**src/rtl/store_write_buffer.sv**
```systemverilog
// Posted-write buffer between the MEM-stage store path and the data memory port.
// Stores queue in a circular FIFO and drain in order over a req/ack handshake.
// A store to the same word as the youngest non-head entry merges into that entry.
// Loads that hit a pending word raise ld_hit so the hazard unit can stall.
module store_write_buffer #(
  parameter int unsigned DEPTH = 4,
  parameter int unsigned CNT_W = $clog2(DEPTH) + 1
) (
  input  logic             clk,
  input  logic             reset,
  input  logic             st_valid,
  input  logic [31:0]      st_addr,
  input  logic [31:0]      st_data,
  input  logic [3:0]       st_be,
  output logic             st_ready,
  output logic             st_accept,
  input  logic             ld_valid,
  input  logic [31:0]      ld_addr,
  output logic             ld_hit,
  output logic             mem_req,
  output logic [31:0]      mem_addr,
  output logic [31:0]      mem_wdata,
  output logic [3:0]       mem_be,
  input  logic             mem_ack,
  output logic [CNT_W-1:0] count,
  output logic             empty
);

  localparam int unsigned PTR_W = $clog2(DEPTH);
  localparam int unsigned WA_W  = 30;

  // Entry storage; validity is implied by rd_ptr/count, so no reset is needed.
  logic [WA_W-1:0]  waddr_q [DEPTH];
  logic [31:0]      data_q  [DEPTH];
  logic [3:0]       be_q    [DEPTH];

  logic [PTR_W-1:0] wr_ptr_q, wr_ptr_d;
  logic [PTR_W-1:0] rd_ptr_q, rd_ptr_d;
  logic [CNT_W-1:0] count_q, count_d;

  logic             st_go;
  logic             do_merge;
  logic             do_alloc;
  logic             do_pop;
  logic [PTR_W-1:0] tail_idx;
  logic [31:0]      tail_data;
  logic [31:0]      merged_data;
  logic [PTR_W-1:0] offs;

  // Address byte-offset bits play no role in word matching.
  logic unused_addr_lsbs;
  assign unused_addr_lsbs = ^{st_addr[1:0], ld_addr[1:0]};

  // Status and head presentation, all derived from registered state.
  assign count     = count_q;
  assign empty     = (count_q == '0);
  assign st_ready  = (count_q < CNT_W'(DEPTH));
  assign mem_req   = !empty;
  assign mem_addr  = {waddr_q[rd_ptr_q], 2'b00};
  assign mem_wdata = data_q[rd_ptr_q];
  assign mem_be    = be_q[rd_ptr_q];
  assign st_accept = do_merge | do_alloc;

  // Store decision: merge into tail (never the head), else allocate if room.
  always_comb begin
    st_go       = st_valid && (st_be != 4'b0000);
    tail_idx    = wr_ptr_q - PTR_W'(1);
    tail_data   = data_q[tail_idx];
    do_merge    = st_go && (count_q >= CNT_W'(2)) &&
                  (waddr_q[tail_idx] == st_addr[31:2]);
    do_alloc    = st_go && !do_merge && st_ready;
    do_pop      = mem_req && mem_ack;
    merged_data = {st_be[3] ? st_data[31:24] : tail_data[31:24],
                   st_be[2] ? st_data[23:16] : tail_data[23:16],
                   st_be[1] ? st_data[15:8]  : tail_data[15:8],
                   st_be[0] ? st_data[7:0]   : tail_data[7:0]};
  end

  // Pointer and occupancy next state.
  always_comb begin
    wr_ptr_d = wr_ptr_q;
    rd_ptr_d = rd_ptr_q;
    if (do_alloc) wr_ptr_d = wr_ptr_q + PTR_W'(1);
    if (do_pop)   rd_ptr_d = rd_ptr_q + PTR_W'(1);
    count_d = count_q + CNT_W'(do_alloc) - CNT_W'(do_pop);
  end

  // Load hazard: compare against every live entry, including one being acked now.
  always_comb begin
    ld_hit = 1'b0;
    offs   = '0;
    for (int i = 0; i < DEPTH; i++) begin
      offs = PTR_W'(i) - rd_ptr_q;
      if ((CNT_W'(offs) < count_q) && (waddr_q[PTR_W'(i)] == ld_addr[31:2]))
        ld_hit = ld_valid;
    end
  end

  // Control state; reset empties the buffer immediately.
  always_ff @(posedge clk or posedge reset) begin
    if (reset) begin
      wr_ptr_q <= '0;
      rd_ptr_q <= '0;
      count_q  <= '0;
    end else begin
      wr_ptr_q <= wr_ptr_d;
      rd_ptr_q <= rd_ptr_d;
      count_q  <= count_d;
    end
  end

  // Entry write: fresh allocation at wr_ptr or byte-wise merge into the tail.
  always_ff @(posedge clk) begin
    if (do_alloc) begin
      waddr_q[wr_ptr_q] <= st_addr[31:2];
      data_q[wr_ptr_q]  <= st_data;
      be_q[wr_ptr_q]    <= st_be;
    end else if (do_merge) begin
      data_q[tail_idx] <= merged_data;
      be_q[tail_idx]   <= be_q[tail_idx] | st_be;
    end
  end

endmodule

```
**config.mk**
```make
export PLATFORM = ihp-sg13g2
export DESIGN_NAME = store_write_buffer
export DESIGN_NICKNAME = d
export VERILOG_FILES = /design/src/rtl/store_write_buffer.sv
export SDC_FILE = /design/constraint.sdc
export NUM_CORES = 1
export LEC_CHECK = 0
export ABC_AREA = 1
export BUFFER_PORTS_ARGS = -buffer_cell sg13g2_buf_2
export CAP_MARGIN = 20
export CELL_PAD_IN_SITES_DETAIL_PLACEMENT = 2
export CELL_PAD_IN_SITES_GLOBAL_PLACEMENT = 2
export CORE_MARGIN = 25
export CORE_UTILIZATION = 42
export CTS_CLUSTER_DIAMETER = 50
export DETAILED_ROUTE_END_ITERATION = 16
export PLACE_DENSITY_LB_ADDON = 0.1
export SYNTH_ARGS = -nofsm -noshare
export SYNTH_HDL_FRONTEND = slang
export SYNTH_SLANG_ARGS = --single-unit
export TNS_END_PERCENT = 10
```
**constraint.sdc**
```tcl
create_clock -name clk -period 4.11 [get_ports clk]
set_input_delay 0.411 -clock clk [delete_from_list [all_inputs] [get_ports clk]]
set_output_delay 0.411 -clock clk [all_outputs]
set_load 0.1 [all_outputs]
```
* After elaboration in Yosys (flattened, before gate mapping)
Memories as Yosys holds them, arrays and structs flattened.
Cells that the tools add are included.
** Word-level totals
- Bits in registers :: 7
- Bits in writable memories :: 264
- Input port bits :: 105
- Output and inout port bits :: 76
- Logic and storage cells :: 71
- Memories :: 3
** Cells by class
- Add/subtract/negate cells :: 9
- Magnitude comparators :: 6
- Eq/ne operators :: 9
- Multiplexer cells :: 19
- Bitwise gates (word level) :: 2
- Reductions and logical operators :: 20
** Memories
- data_q :: depth 4, bits a word 32, read ports 1, clocked after memory_dff 0, wr ports 1, line 34 : logic [31:0] data_q [DEPTH];
- waddr_q :: depth 4, bits a word 30, read ports 6, clocked after memory_dff 0, wr ports 1, line 33 : logic [WA_W-1:0] waddr_q [DEPTH];
- be_q :: depth 4, bits a word 4, read ports 2, clocked after memory_dff 0, wr ports 1, line 35 : logic [3:0] be_q [DEPTH];
** Operator list (count)
- 30-bit equality test :: 5
- 32-bit 2-to-1 mux :: 1
- 8-bit 2-to-1 mux :: 4
- 32-bit OR reduction :: 1
- 2-bit by 3-bit < comparator with 1-bit output :: 4
- 1-bit logical AND :: 10
- 1-bit 2-to-1 mux :: 10
- 4-bit 2-to-1 mux :: 2
- 2-bit AND reduction :: 4
- 2-bit by 1-bit adder with 2-bit output, second input constant :: 2
- 2-bit 2-to-1 mux :: 2
- 1-bit != test, second input constant :: 4
- 4-bit OR :: 1
- 4-bit nonzero test :: 1
- 4-bit OR reduction :: 1
- 1-bit by 2-bit subtractor with 2-bit output, first input constant :: 2
- 2-bit subtractor, first input constant :: 2
- 3-bit by 1-bit adder with 3-bit output :: 1
- 3-bit by 2-bit greater-or-equal comparator with 1-bit output, second input constant :: 1
- 3-bit zero test :: 1
- 3-bit < comparator, second input constant :: 1
- 3-bit by 1-bit subtractor with 3-bit output :: 1
- 1-bit zero test :: 2
- 2-bit by 1-bit subtractor with 2-bit output, second input constant :: 1
- 1-bit OR :: 1

* Longest topological paths before layout
Gate-level depths: netlist (run 1).
- Depth after elaboration :: 12
- Gate-level depth with buffers :: 25
- Gate-level depth less buffers :: 19

* Worst setup path before layout (run 1)
Ideal clock, no wire load.
- Kind :: register to register
- Start :: reg count_q[2] (netlist: count[2])
- End :: reg count_q[2] (netlist: count[2])
- Setup time :: 124 ps
- Data arrival time :: 2581 ps
- Data required time :: 3986 ps
- Slack :: 1405 ps
- Stages on the path, launching flop included :: 11
- Buffers on the path :: 1
- Period minus slack after synthesis :: 2705 ps
- Cell sequence :: dfrbpq_1 buf_2 nor2_1 inv_1 nor2_1 inv_1 nand2_1 nand3_1 a21oi_2 nand2_2 a21oi_1
** On the way
- Elaborated cells on any way between the ends :: 12
- Those cells by class :: add/sub (2); order compare (2); reduce/logical (8)
** RTL lines
- from (decl) :: line 39 : logic [CNT_W-1:0] count_q, count_d;
- from (signal assigned) :: line 108 : count_q <= count_d;
- 3-bit zero test :: line 56 : assign empty = (count_q == '0);
- net empty :: line 26 : output logic empty
- 1-bit zero test :: line 58 : assign mem_req = !empty;
- net mem_req :: line 20 : output logic mem_req,
- 1-bit logical AND :: line 72 : do_pop = mem_req && mem_ack;
- 3-bit by 1-bit subtractor with 3-bit output :: line 85 : count_d = count_q + CNT_W'(do_alloc) - CNT_W'(do_pop);
- net count_d[2] :: line 39
The timed path passes the listed nets, and every way through them passes these cells.
A chain may end at the register's enable or synchronous reset.

* Worst setup path after layout (run 1)
- Start :: reg wr_ptr_q[0]
- End :: mem waddr_q[2][28]
** On the way
- Word-level cells in the longest chain between the ends :: 9
** RTL lines
- from (decl) :: line 37 : logic [PTR_W-1:0] wr_ptr_q, wr_ptr_d;
- from (signal assigned) :: line 106 : wr_ptr_q <= wr_ptr_d;
- 2-bit by 1-bit subtractor with 2-bit output :: line 67 : tail_idx = wr_ptr_q - PTR_W'(1);
- memory read 4 x 30 bit
- 30-bit equality test :: line 70 : (waddr_q[tail_idx] == st_addr[31:2]);
- 1-bit logical AND :: line 69 : do_merge = st_go && (count_q >= CNT_W'(2)) &&
- 1-bit zero test :: line 71 : do_alloc = st_go && !do_merge && st_ready;
- 1-bit logical AND (2 in series) :: line 71
- 1-bit 2-to-1 mux :: line 114 : if (do_alloc) begin
- 1-bit 2-to-1 mux (implied by the code) :: line 115 : waddr_q[wr_ptr_q] <= st_addr[31:2];
- to (decl) :: line 33
Several ways; a longest one is shown, not always the timed one.

==> results of run 1 <==
[report_power, final]
part,total (mW),internal [mW],switching (mW)
Combinational,7.24,1.84,5.40
Sequential,6.26,5.29,0.969
Clock,3.86,2.73,1.13
[metrics by stage]
stage	total power [mW]	utilization, %	cells	hold slack, ns	setup WS (ns)
after global placement	13.20	44.78	2619	0.2762	0.6213
after floorplan	11.67	-	2538	0.2676	1.405
after detailed placement	13.47	44.78	2619	0.2791	0.5361
after CTS	17.39	49.69	2729	0.1977	0.5096
after global routing	18.19	49.69	2729	0.1922	0.2102
final	17.37	49.69	2729	0.2333	0.4596
[flip-flops by register name (all words and copies together) (netlist names)]
register	flops
wr_ptr_q	2
data_q	128
rd_ptr_q	2
count	3
waddr_q	120
be_q	16
[critical path: stages (launching register included)]
cell	delay, ns
dfrbpq_1	0.32
buf_1	0.24
buf_1	0.25
buf_1	0.27
buf_1	0.22
nand3_1	0.15
nand2_2	0.07
nor2_2	0.04
xnor2_1	0.19
nand2_1	0.14
nor2_2	0.09
nand2_2	0.06
nor2_2	0.12
nand2_2	0.17
nand2_2	0.21
nor2_1	0.09
nand2_1	0.18
buf_1	0.31
buf_1	0.25
nand2_1	0.09
o21ai_1	0.05
[metal layers]
metal / wire length [µm] / GRT usage [%]
Metal2: 53770 / 31.03
Metal3: 40270 / 17.25
Metal4: 5160 / 0.7905
Metal5: 407 / 0.1274
[worst max-delay path by stage]
stage | slack, ns | from | to | cells past startpoint
global route | 0.21 | wr_ptr_q[0]$_DFFE_PP0P_ | waddr_q[2][27]$_DFFE_PP_ | 20
detailed placement | 0.54 | wr_ptr_q[0]$_DFFE_PP0P_ | waddr_q[2][28]$_DFFE_PP_ | 20
floorplan | 1.41 | count[2]$_DFF_PP0_ | count[2]$_DFF_PP0_ | 10
finish | 0.46 | wr_ptr_q[0]$_DFFE_PP0P_ | waddr_q[2][28]$_DFFE_PP_ | 20
CTS | 0.51 | wr_ptr_q[0]$_DFFE_PP0P_ | waddr_q[2][28]$_DFFE_PP_ | 20
global placement | 0.62 | wr_ptr_q[0]$_DFFE_PP0P_ | waddr_q[2][25]$_DFFE_PP_ | 20
[cells by family (layout without fill, tap and decap cells)]
group,count (synthesis),after routing,share of synthesized area [%]
AO/OA/AOI/OAI,440,440,13.28
AND/OR/NAND/NOR,1078,1078,29.74
buffers and inverters,426,617,13.14
flip-flops,271,271,41.23
XOR/XNOR,57,57,2.569
other,2,266,0.04508
[area by class of cell]
class / count / area share (%)
sequential: 271 / 35.57
tie: 266 / 5.172
inverter: 149 / 2.231
multi-input combinational: 1575 / 39.34
timing repair buffer: 358 / 7.812
clock buffer: 88 / 9.411
clock inverter: 22 / 0.4667
[placed cells by master (no fill, tap or decap), drive strengths merged]
cell and n:
dfrbpq 271, and2 5, o21ai 117, a22oi 138, nor2b 3, nor2 140
nand4 90, buf 446, nand2 676, nor3 20, tiehi 264, tielo 2
inv 171, nand3 129, xnor2 41, nand2b 7, nor4 8, xor2 16
a221oi 4, a21oi 181
==> flow_metrics.env, run 1 <==
export IMPL_status="finished clean"
export IMPL_powerDensity_nw_per_um2=465.3
export IMPL_r2r_slack_ns=0.46
export IMPL_tap_cells=0
export IMPL_crit_fanout=8
export IMPL_gp_congestion=0.5654
export IMPL_place_hpwl_um=79540
export IMPL_arrival_ns=3.86
export IMPL_period_share_pct=88.82
export IMPL_worstMarginPinSlew_ns=0.7119
export IMPL_synth_area_per_cell_um2=14.16
export IMPL_ys_ff_latch=271
export IMPL_path_class="reg -> reg"
export IMPL_vias_per_cell=6.194
export IMPL_r2r_end="waddr_q[2][28]$_DFFE_PP_"
export IMPL_yosys_top_cells_area="dfrbpq_1, nand2_1, nand2_2"
export IMPL_die_y_um=326.9
export IMPL_cts_hold_buf=0
export IMPL_ios=181
export IMPL_ctsResizeCount=0
export IMPL_finalMaxSlewViolations=0
export IMPL_setup_viol=0
export IMPL_wire_per_inst_um=36.50
export IMPL_cts_max_level=3
export IMPL_yosysWarnings=1
export IMPL_core_area_um2=75120
export IMPL_multiInputGateArea_um2=14680
export IMPL_drc=0
export IMPL_via_count=16904
export IMPL_p_leak_nw=2511
export IMPL_overflow=0
export IMPL_rsz0062_at_grt="false"
export IMPL_post_cts_setup_buffer_count=0
export IMPL_dr_pass1_iters=5
export IMPL_yosysTopAreaCell="dfrbpq_1"
export IMPL_cts_made_buffers=63
export IMPL_grtUsageTotal_pct=11.93
export IMPL_synth_distinct_cells=30
export IMPL_grt_pass1_vias=17740
export IMPL_synth_seq_area_share_pct=41.23
export IMPL_netlist_area_um2=32210
export IMPL_worstHoldPathType="in -> reg"
export IMPL_design_die_area_um2=106900
export IMPL_min_period_ns=3.650
export IMPL_row_count=72
export IMPL_drt_iter0_drc=1152
export IMPL_postRouteAntennaNets=0
export IMPL_routed_wl_um=99610
export IMPL_clk_latency_ns=0.36
export IMPL_cp_start_kind="register"
export IMPL_grt_pass1_wl_um=145100
export IMPL_hp_start="st_addr[18]"
export IMPL_skew_ns=0.01840
export IMPL_die_x_um=326.9
export IMPL_root_buffer="buf_8"
export IMPL_cp_end_kind="register"
export IMPL_synth_top_area_share_pct=41.23
export IMPL_initial_core_util_pct=42.87
export IMPL_synth_most_common_cell="nand2_1"
export IMPL_final_nets=2789
export IMPL_grt_start_max_net_pins=9
export IMPL_cts_buffer_depth=3
export IMPL_clk_pin_slew_ns=0.03
export IMPL_worstRegToRegCells=20
export IMPL_clock_sinks=271
export IMPL_holdPathStages=3
export IMPL_max_slew_margin_pct=71.61
export IMPL_synth_common_cells="nand2_1, dfrbpq_1, nand2_2"
export IMPL_cap_violations=0
export IMPL_area_growth_pct=15.90
export IMPL_n_antenna_cell=0
export IMPL_min_to="waddr_q[3][16]$_DFFE_PP_"
export IMPL_max_freq_mhz=273.9
export IMPL_required_ns=4.32
export IMPL_io_buffers=174
export IMPL_ir_drop_mv=19.75
export IMPL_synth_flop_cell="dfrbpq_1"
export IMPL_placed_area_um2=33640
export IMPL_antenna_found_initial=0
export IMPL_drv_fanout=0
export IMPL_netlist_instances=2274
export IMPL_drive_gt1_share_pct=21.58
export IMPL_finalInstanceArea_um2=37330
export IMPL_cts_tree="built"
export IMPL_final_seq_area_um2=13280
export IMPL_tns_ns=0
export IMPL_fillerInstances=4997
export IMPL_timing_rr_start="wr_ptr_q[0]$_DFFE_PP0P_"
export IMPL_final_hold_violation_count=0
Note: power is estimated with default switching activity, not from simulation.
==> run 2: changes to the inputs <==
--- a/config.mk
+++ b/config.mk
@@ -5,13 +5,12 @@
 export SDC_FILE = /design/constraint.sdc
 export NUM_CORES = 1
 export LEC_CHECK = 0
-export ABC_AREA = 1
 export BUFFER_PORTS_ARGS = -buffer_cell sg13g2_buf_2
 export CAP_MARGIN = 20
 export CELL_PAD_IN_SITES_DETAIL_PLACEMENT = 2
 export CELL_PAD_IN_SITES_GLOBAL_PLACEMENT = 2
 export CORE_MARGIN = 25
-export CORE_UTILIZATION = 42
+export CORE_UTILIZATION = 45
 export CTS_CLUSTER_DIAMETER = 50
 export DETAILED_ROUTE_END_ITERATION = 16
 export PLACE_DENSITY_LB_ADDON = 0.1
==> run 2 against run 1 <==
Compared with the run above:
- synthesized area is 13% lower
- via count is 42% lower
- clock skew is 0.0029 ns lower
- worst hold slack better by 0.069 ns
- critical path type unchanged
==> flow_metrics.env, run 2 <==
export IMPL_status="finished clean"
export IMPL_die_x_um=298.8
export IMPL_ios=181
export IMPL_cts_made_buffers=55
export IMPL_antenna_found_initial=0
export IMPL_arrival_ns=3.58
export IMPL_row_count=65
export IMPL_dp_cells=1501
export IMPL_ctsResizeCount=0
export IMPL_drive_gt1_share_pct=17.18
export IMPL_largest_register="data_q"
export IMPL_rsz0062_at_grt="false"
export IMPL_tns_ns=0
export IMPL_skew_ns=0.01548
export IMPL_hold_ws_ns=0.3020
export IMPL_synth_top_area_share_pct=47.65
export IMPL_final_hold_violation_count=0
export IMPL_cts_tree="built"
export IMPL_io_buffers=174
export IMPL_drc=0
export IMPL_design_die_area_um2=89290
export IMPL_clk_latency_ns=0.33
export IMPL_die_y_um=298.8
export IMPL_crit_fanout=8
export IMPL_netlist_instances=1146
export IMPL_yosysTopAreaCell="dfrbpq_1"
export IMPL_reg_top3="data_q: 128 flops, waddr_q: 120 flops, be_q: 16 flops"
export IMPL_largest_reg_flops=128
export IMPL_grt_start_max_net_pins=9
export IMPL_utilization_pct=54.35
export IMPL_cts_buffer_depth=3
export IMPL_synth_distinct_cells=38
export IMPL_setup_viol=0
export IMPL_final_nets=1663
export IMPL_metal3WireLength_um=26750
export IMPL_cts_hold_buf=0
export IMPL_postRouteAntennaNets=0
export IMPL_yosysWarnings=1
export IMPL_core_area_um2=60970
export IMPL_grt_pass1_wl_um=92890
export IMPL_via_count=9796
export IMPL_fillerInstances=3380
export IMPL_place_hpwl_um=50400
export IMPL_period_share_pct=82.13
export IMPL_netlist_area_um2=27860
export IMPL_finalMaxSlewViolations=0
export IMPL_worstHoldPathType="in -> reg"
export IMPL_max_slew_margin_pct=58.15
export IMPL_synth_flop_cell="dfrbpq_1"
export IMPL_worstRegToRegCells=10
export IMPL_mostFrequentLayoutCells="mux2_1, dfrbpq_1, tiehi"
export IMPL_clock_sinks=271
export IMPL_cp_start_kind="register"
export IMPL_wl_metal4_um=759
export IMPL_synth_seq_area_share_pct=47.65
export IMPL_n_antenna_cell=0
export IMPL_wire_per_inst_um=40.19
export IMPL_yosys_top_cells_area="dfrbpq_1, mux2_1, mux4_1"
export IMPL_required_ns=4.31
export IMPL_path_class="reg -> reg"
export IMPL_min_period_ns=3.376
export IMPL_ys_ff_latch=271
export IMPL_worstMarginPinSlew_ns=1.049
export IMPL_vias_per_cell=6.165
export IMPL_clk_pin_slew_ns=0.03
export IMPL_wl_metal2_um=36350
export IMPL_final_common_cell="mux2_1"
export IMPL_cts_max_level=3
export IMPL_post_cts_setup_buffer_count=0
export IMPL_cp_end_kind="register"
export IMPL_root_buffer="buf_8"
export IMPL_drt_iter0_drc=522
export IMPL_drv_fanout=0
export IMPL_tap_cells=0
export IMPL_max_freq_mhz=296.2
export IMPL_initial_core_util_pct=45.69
export IMPL_synth_most_common_cell="mux2_1"
export IMPL_synth_area_per_cell_um2=24.31
export IMPL_dr_pass1_iters=4
export IMPL_synth_common_cells="mux2_1, dfrbpq_1, xnor2_1"
export IMPL_grtUsageTotal_pct=9.288
export IMPL_area_growth_pct=18.95
export IMPL_grt_pass1_vias=11090
export IMPL_overflow=0
export IMPL_holdPathStages=2
export IMPL_cap_violations=0
export IMPL_finalNonFillerCells=1589
export IMPL_routed_wl_um=63860
export IMPL_gp_congestion=0.5162
run 2: layout make-up:
| type | count | area (µm²) | share of cell area, % |
|---|---|---|---|
| Clock inverter | 15 | 112.5 | 0.3394 |
| Inverter | 12 | 67.13 | 0.2026 |
| Clock buffer | 73 | 2919 | 8.809 |
| Sequential cell | 271 | 13280 | 40.06 |
| Timing Repair Buffer | 238 | 2045 | 6.170 |
| Multi-Input combinational cell | 714 | 12790 | 38.59 |
| Tie cell | 266 | 1931 | 5.825 |
run 2: critical path, stage by stage, from the launching register on:
cell	delay (ns)
dfrbpq_1	0.29
buf_1	0.36
mux4_1	0.32
xnor2_1	0.20
nand4_1	0.10
or4_1	0.14
nor4_2	0.12
nor4_1	0.82
buf_1	0.41
buf_1	0.27
mux2_1	0.21
run 2: final timing paths:
| path | from | end | slack (ns) |
|---|---|---|---|
| max | wr_ptr_q[0]$_DFFE_PP0P_ | waddr_q[2][9]$_DFFE_PP_ | 0.73 |
| min | st_data[15] | data_q[0][15]$_DFFE_PP_ | 0.30 |
| max reg2reg | wr_ptr_q[0]$_DFFE_PP0P_ | waddr_q[2][9]$_DFFE_PP_ | 0.73 |
| min reg2reg | data_q[0][15]$_DFFE_PP_ | data_q[0][15]$_DFFE_PP_ | 0.32 |
| max in group asynchronous | reset | rd_ptr_q[0]$_DFFE_PP0P_ | 3.61 |
| min in group asynchronous | reset | count[2]$_DFF_PP0_ | 0.47 |
run 2: logic make-up after synthesis:
kind of cell | count (synthesis) | synth area share, %
buf+inv | 159 | 6.389
other cells | 2 | 0.05210
flops | 271 | 47.65
mux | 372 | 30.82
xor+xnor | 157 | 8.180
simple gates | 142 | 5.125
compound gates | 43 | 1.784
run 2: layer usage:
layer / share of wire (%) / track usage (%)
Metal2: 57 / 24.29
Metal3: 42 / 13.93
Metal4: 1.2 / 0
Metal5: 0 / 0
run 2: metrics by stage:
stage / setup WS, ns / instance area [µm²]
after floorplan: 1.225 / 29780
after global placement: 0.7229 / 30110
after detailed placement: 0.6796 / 30110
after CTS: 0.6582 / 33140
after global routing: 0.4388 / 33140
final: 0.7344 / 33140
Power of run 2 is left out: the tool's default activity adds up to more than one toggle a clock period on the data nets, which glitch-free logic cannot reach.
==> run 3: changes to the inputs <==
--- a/config.mk
+++ b/config.mk
@@ -10,7 +10,7 @@
 export CELL_PAD_IN_SITES_DETAIL_PLACEMENT = 2
 export CELL_PAD_IN_SITES_GLOBAL_PLACEMENT = 2
 export CORE_MARGIN = 25
-export CORE_UTILIZATION = 45
+export CORE_UTILIZATION = 44
 export CTS_CLUSTER_DIAMETER = 50
 export DETAILED_ROUTE_END_ITERATION = 16
 export PLACE_DENSITY_LB_ADDON = 0.1
==> constraint.sdc (replaced) <==
create_clock -name clk -period 3.2 [get_ports clk]
set_input_delay 0.32 -clock clk [delete_from_list [all_inputs] [get_ports clk]]
set_output_delay 0.32 -clock clk [all_outputs]
set_load 0.1 [all_outputs]
==> run 3 against run 2 <==
Compared with the run above:
- register-to-register slack lost 0.51 ns
- via count grew 0.91%
- sequential share of layout area shrank 0.73 points
- design area grew 1.9%
- cell count grew 1.7%
- worst hold slack lost 0.10 ns
- worst setup slack lost 0.51 ns
- global-route usage grew 0.055 points
- maximum frequency grew 13%
- critical path type unchanged
- critical endpoint is now waddr_q[2][4]$_DFFE_PP_
==> flow_metrics.env, run 3 (synthesis results as in run 2) <==
export IMPL_finalMaxSlewViolations=0
export IMPL_mostFrequentLayoutCells="mux2_1, dfrbpq_1, tiehi"
export IMPL_cp_end_kind="register"
export IMPL_reg_top3="data_q: 128 flops, waddr_q: 120 flops, be_q: 16 flops"
export IMPL_busiest_layer="Metal2"
export IMPL_drc=0
export IMPL_die_x_um=301.6
export IMPL_post_cts_setup_buffer_count=0
export IMPL_grtUsageTotal_pct=9.343
export IMPL_initial_core_util_pct=44.48
export IMPL_use_metal4_pct=0.08994
export IMPL_finalInstanceArea_um2=33750
export IMPL_arrival_ns=3.19
export IMPL_drt_iter0_drc=508
export IMPL_final_seq_area_um2=13280
export IMPL_min_period_ns=2.975
export IMPL_ctsResizeCount=0
export IMPL_wire_per_inst_um=40.27
export IMPL_vias_per_cell=6.117
export IMPL_clk_latency_ns=0.35
export IMPL_gp_congestion=0.4963
export IMPL_setup_viol=0
export IMPL_via_count=9885
export IMPL_core_area_um2=62630
export IMPL_io_buffers=174
export IMPL_dr_pass1_iters=4
export IMPL_cts_buffer_depth=3
export IMPL_cap_violations=0
export IMPL_postRouteAntennaNets=0
export IMPL_row_count=66
export IMPL_final_nets=1677
export IMPL_root_buffer="buf_8"
export IMPL_largest_reg_flops=128
export IMPL_tns_ns=0
export IMPL_grt_pass1_wl_um=94390
export IMPL_period_share_pct=92.96
export IMPL_grt_pass1_vias=11268
export IMPL_rsz0062_at_grt="false"
export IMPL_hold_ws_ns=0.2014
export IMPL_required_ns=3.42
export IMPL_design_die_area_um2=90980
export IMPL_placed_area_um2=30250
export IMPL_fillerInstances=3529
export IMPL_crit_fanout=7
export IMPL_status="finished clean"
export IMPL_final_hold_violation_count=0
export IMPL_area_growth_pct=21.15
export IMPL_cts_tree="built"
export IMPL_drv_fanout=0
export IMPL_cp_start_kind="register"
export IMPL_skew_ns=0.02256
export IMPL_multiInputGateArea_um2=12790
export IMPL_die_y_um=301.6
export IMPL_ios=181
export IMPL_clk_pin_slew_ns=0.03
export IMPL_cts_hold_buf=0
export IMPL_overflow=0
export IMPL_routed_wl_um=65070
export IMPL_drive_gt1_share_pct=19.06
export IMPL_largest_register="data_q"
export IMPL_worstHoldPathType="in -> reg"
export IMPL_use_metal3_pct=14.08
export IMPL_worstMarginPinSlew_ns=0.7197
export IMPL_place_hpwl_um=51110
export IMPL_antenna_found_initial=0
export IMPL_tap_cells=0
export IMPL_path_class="reg -> reg"
export IMPL_max_slew_margin_pct=71.30
export IMPL_cts_made_buffers=59
export IMPL_clock_sinks=271
export IMPL_use_metal2_pct=24.26
export IMPL_cts_max_level=3
export IMPL_max_freq_mhz=336.2
export IMPL_grt_start_max_net_pins=9
export IMPL_n_antenna_cell=0
export IMPL_final_common_cell="mux2_1"
==> run 3: cell count changes in the layout (fill, tap and decap cells not counted) <==
cell,delta
buf_2,+12
inv_2,+8
buf_16,+7
buf_8,+7
buf_1,-6
buf_4,+2
inv_1,-2
inv_4,-1
==> run 3: layer usage <==
layer	part of all wire (%)	routed length (µm)	vias up
Metal5	0.015	10	-
Metal4	2.0	1319	2
Metal3	42	27220	105
Metal2	56	36530	4685
Metal1	-	-	5093
==> run 3: final timing paths <==
check                      slack [ns]  cells after the start                     from                       to
min reg2reg                      0.31                      1  data_q[1][14]$_DFFE_PP_  data_q[1][14]$_DFFE_PP_
min in group asynchronous        0.37                      2                    reset       count[2]$_DFF_PP0_
max reg2reg                      0.23                     10  wr_ptr_q[0]$_DFFE_PP0P_  waddr_q[2][4]$_DFFE_PP_
max in group asynchronous        2.79                      2                    reset  rd_ptr_q[0]$_DFFE_PP0P_
min                              0.20                      2              st_data[14]  data_q[2][14]$_DFFE_PP_
max                              0.23                     10  wr_ptr_q[0]$_DFFE_PP0P_  waddr_q[2][4]$_DFFE_PP_
==> run 3: stage by stage <==
step                      utilization (%)  instances  setup slack, ns
after CTS                           53.89       1616           0.2127
after detailed placement            48.30       1511           0.2419
final                               53.89       1616           0.2254
after global placement              48.30       1511           0.2706
after floorplan                         -       1410           0.3147
after global routing                53.89       1616          0.02015
==> run 3: cell type report <==
class                           count  area share, %
Sequential cell                   271          39.33
Multi-Input combinational cell    714          37.89
Clock buffer                       85          9.939
Timing Repair Buffer              248          6.477
Tie cell                          266          5.720
Clock inverter                     20         0.4408
Inverter                           12         0.1989
==> run 3: critical path: stages, from the launching register on <==
cell and delay (ns):
dfrbpq_1 0.24, buf_1 0.30, mux4_1 0.31, xnor2_1 0.20, nand4_1 0.11, or4_1 0.13, nor4_2 0.07, nor4_1 0.56
buf_1 0.43, buf_1 0.29, mux2_1 0.21
Power of run 3 is left out for the same reason.
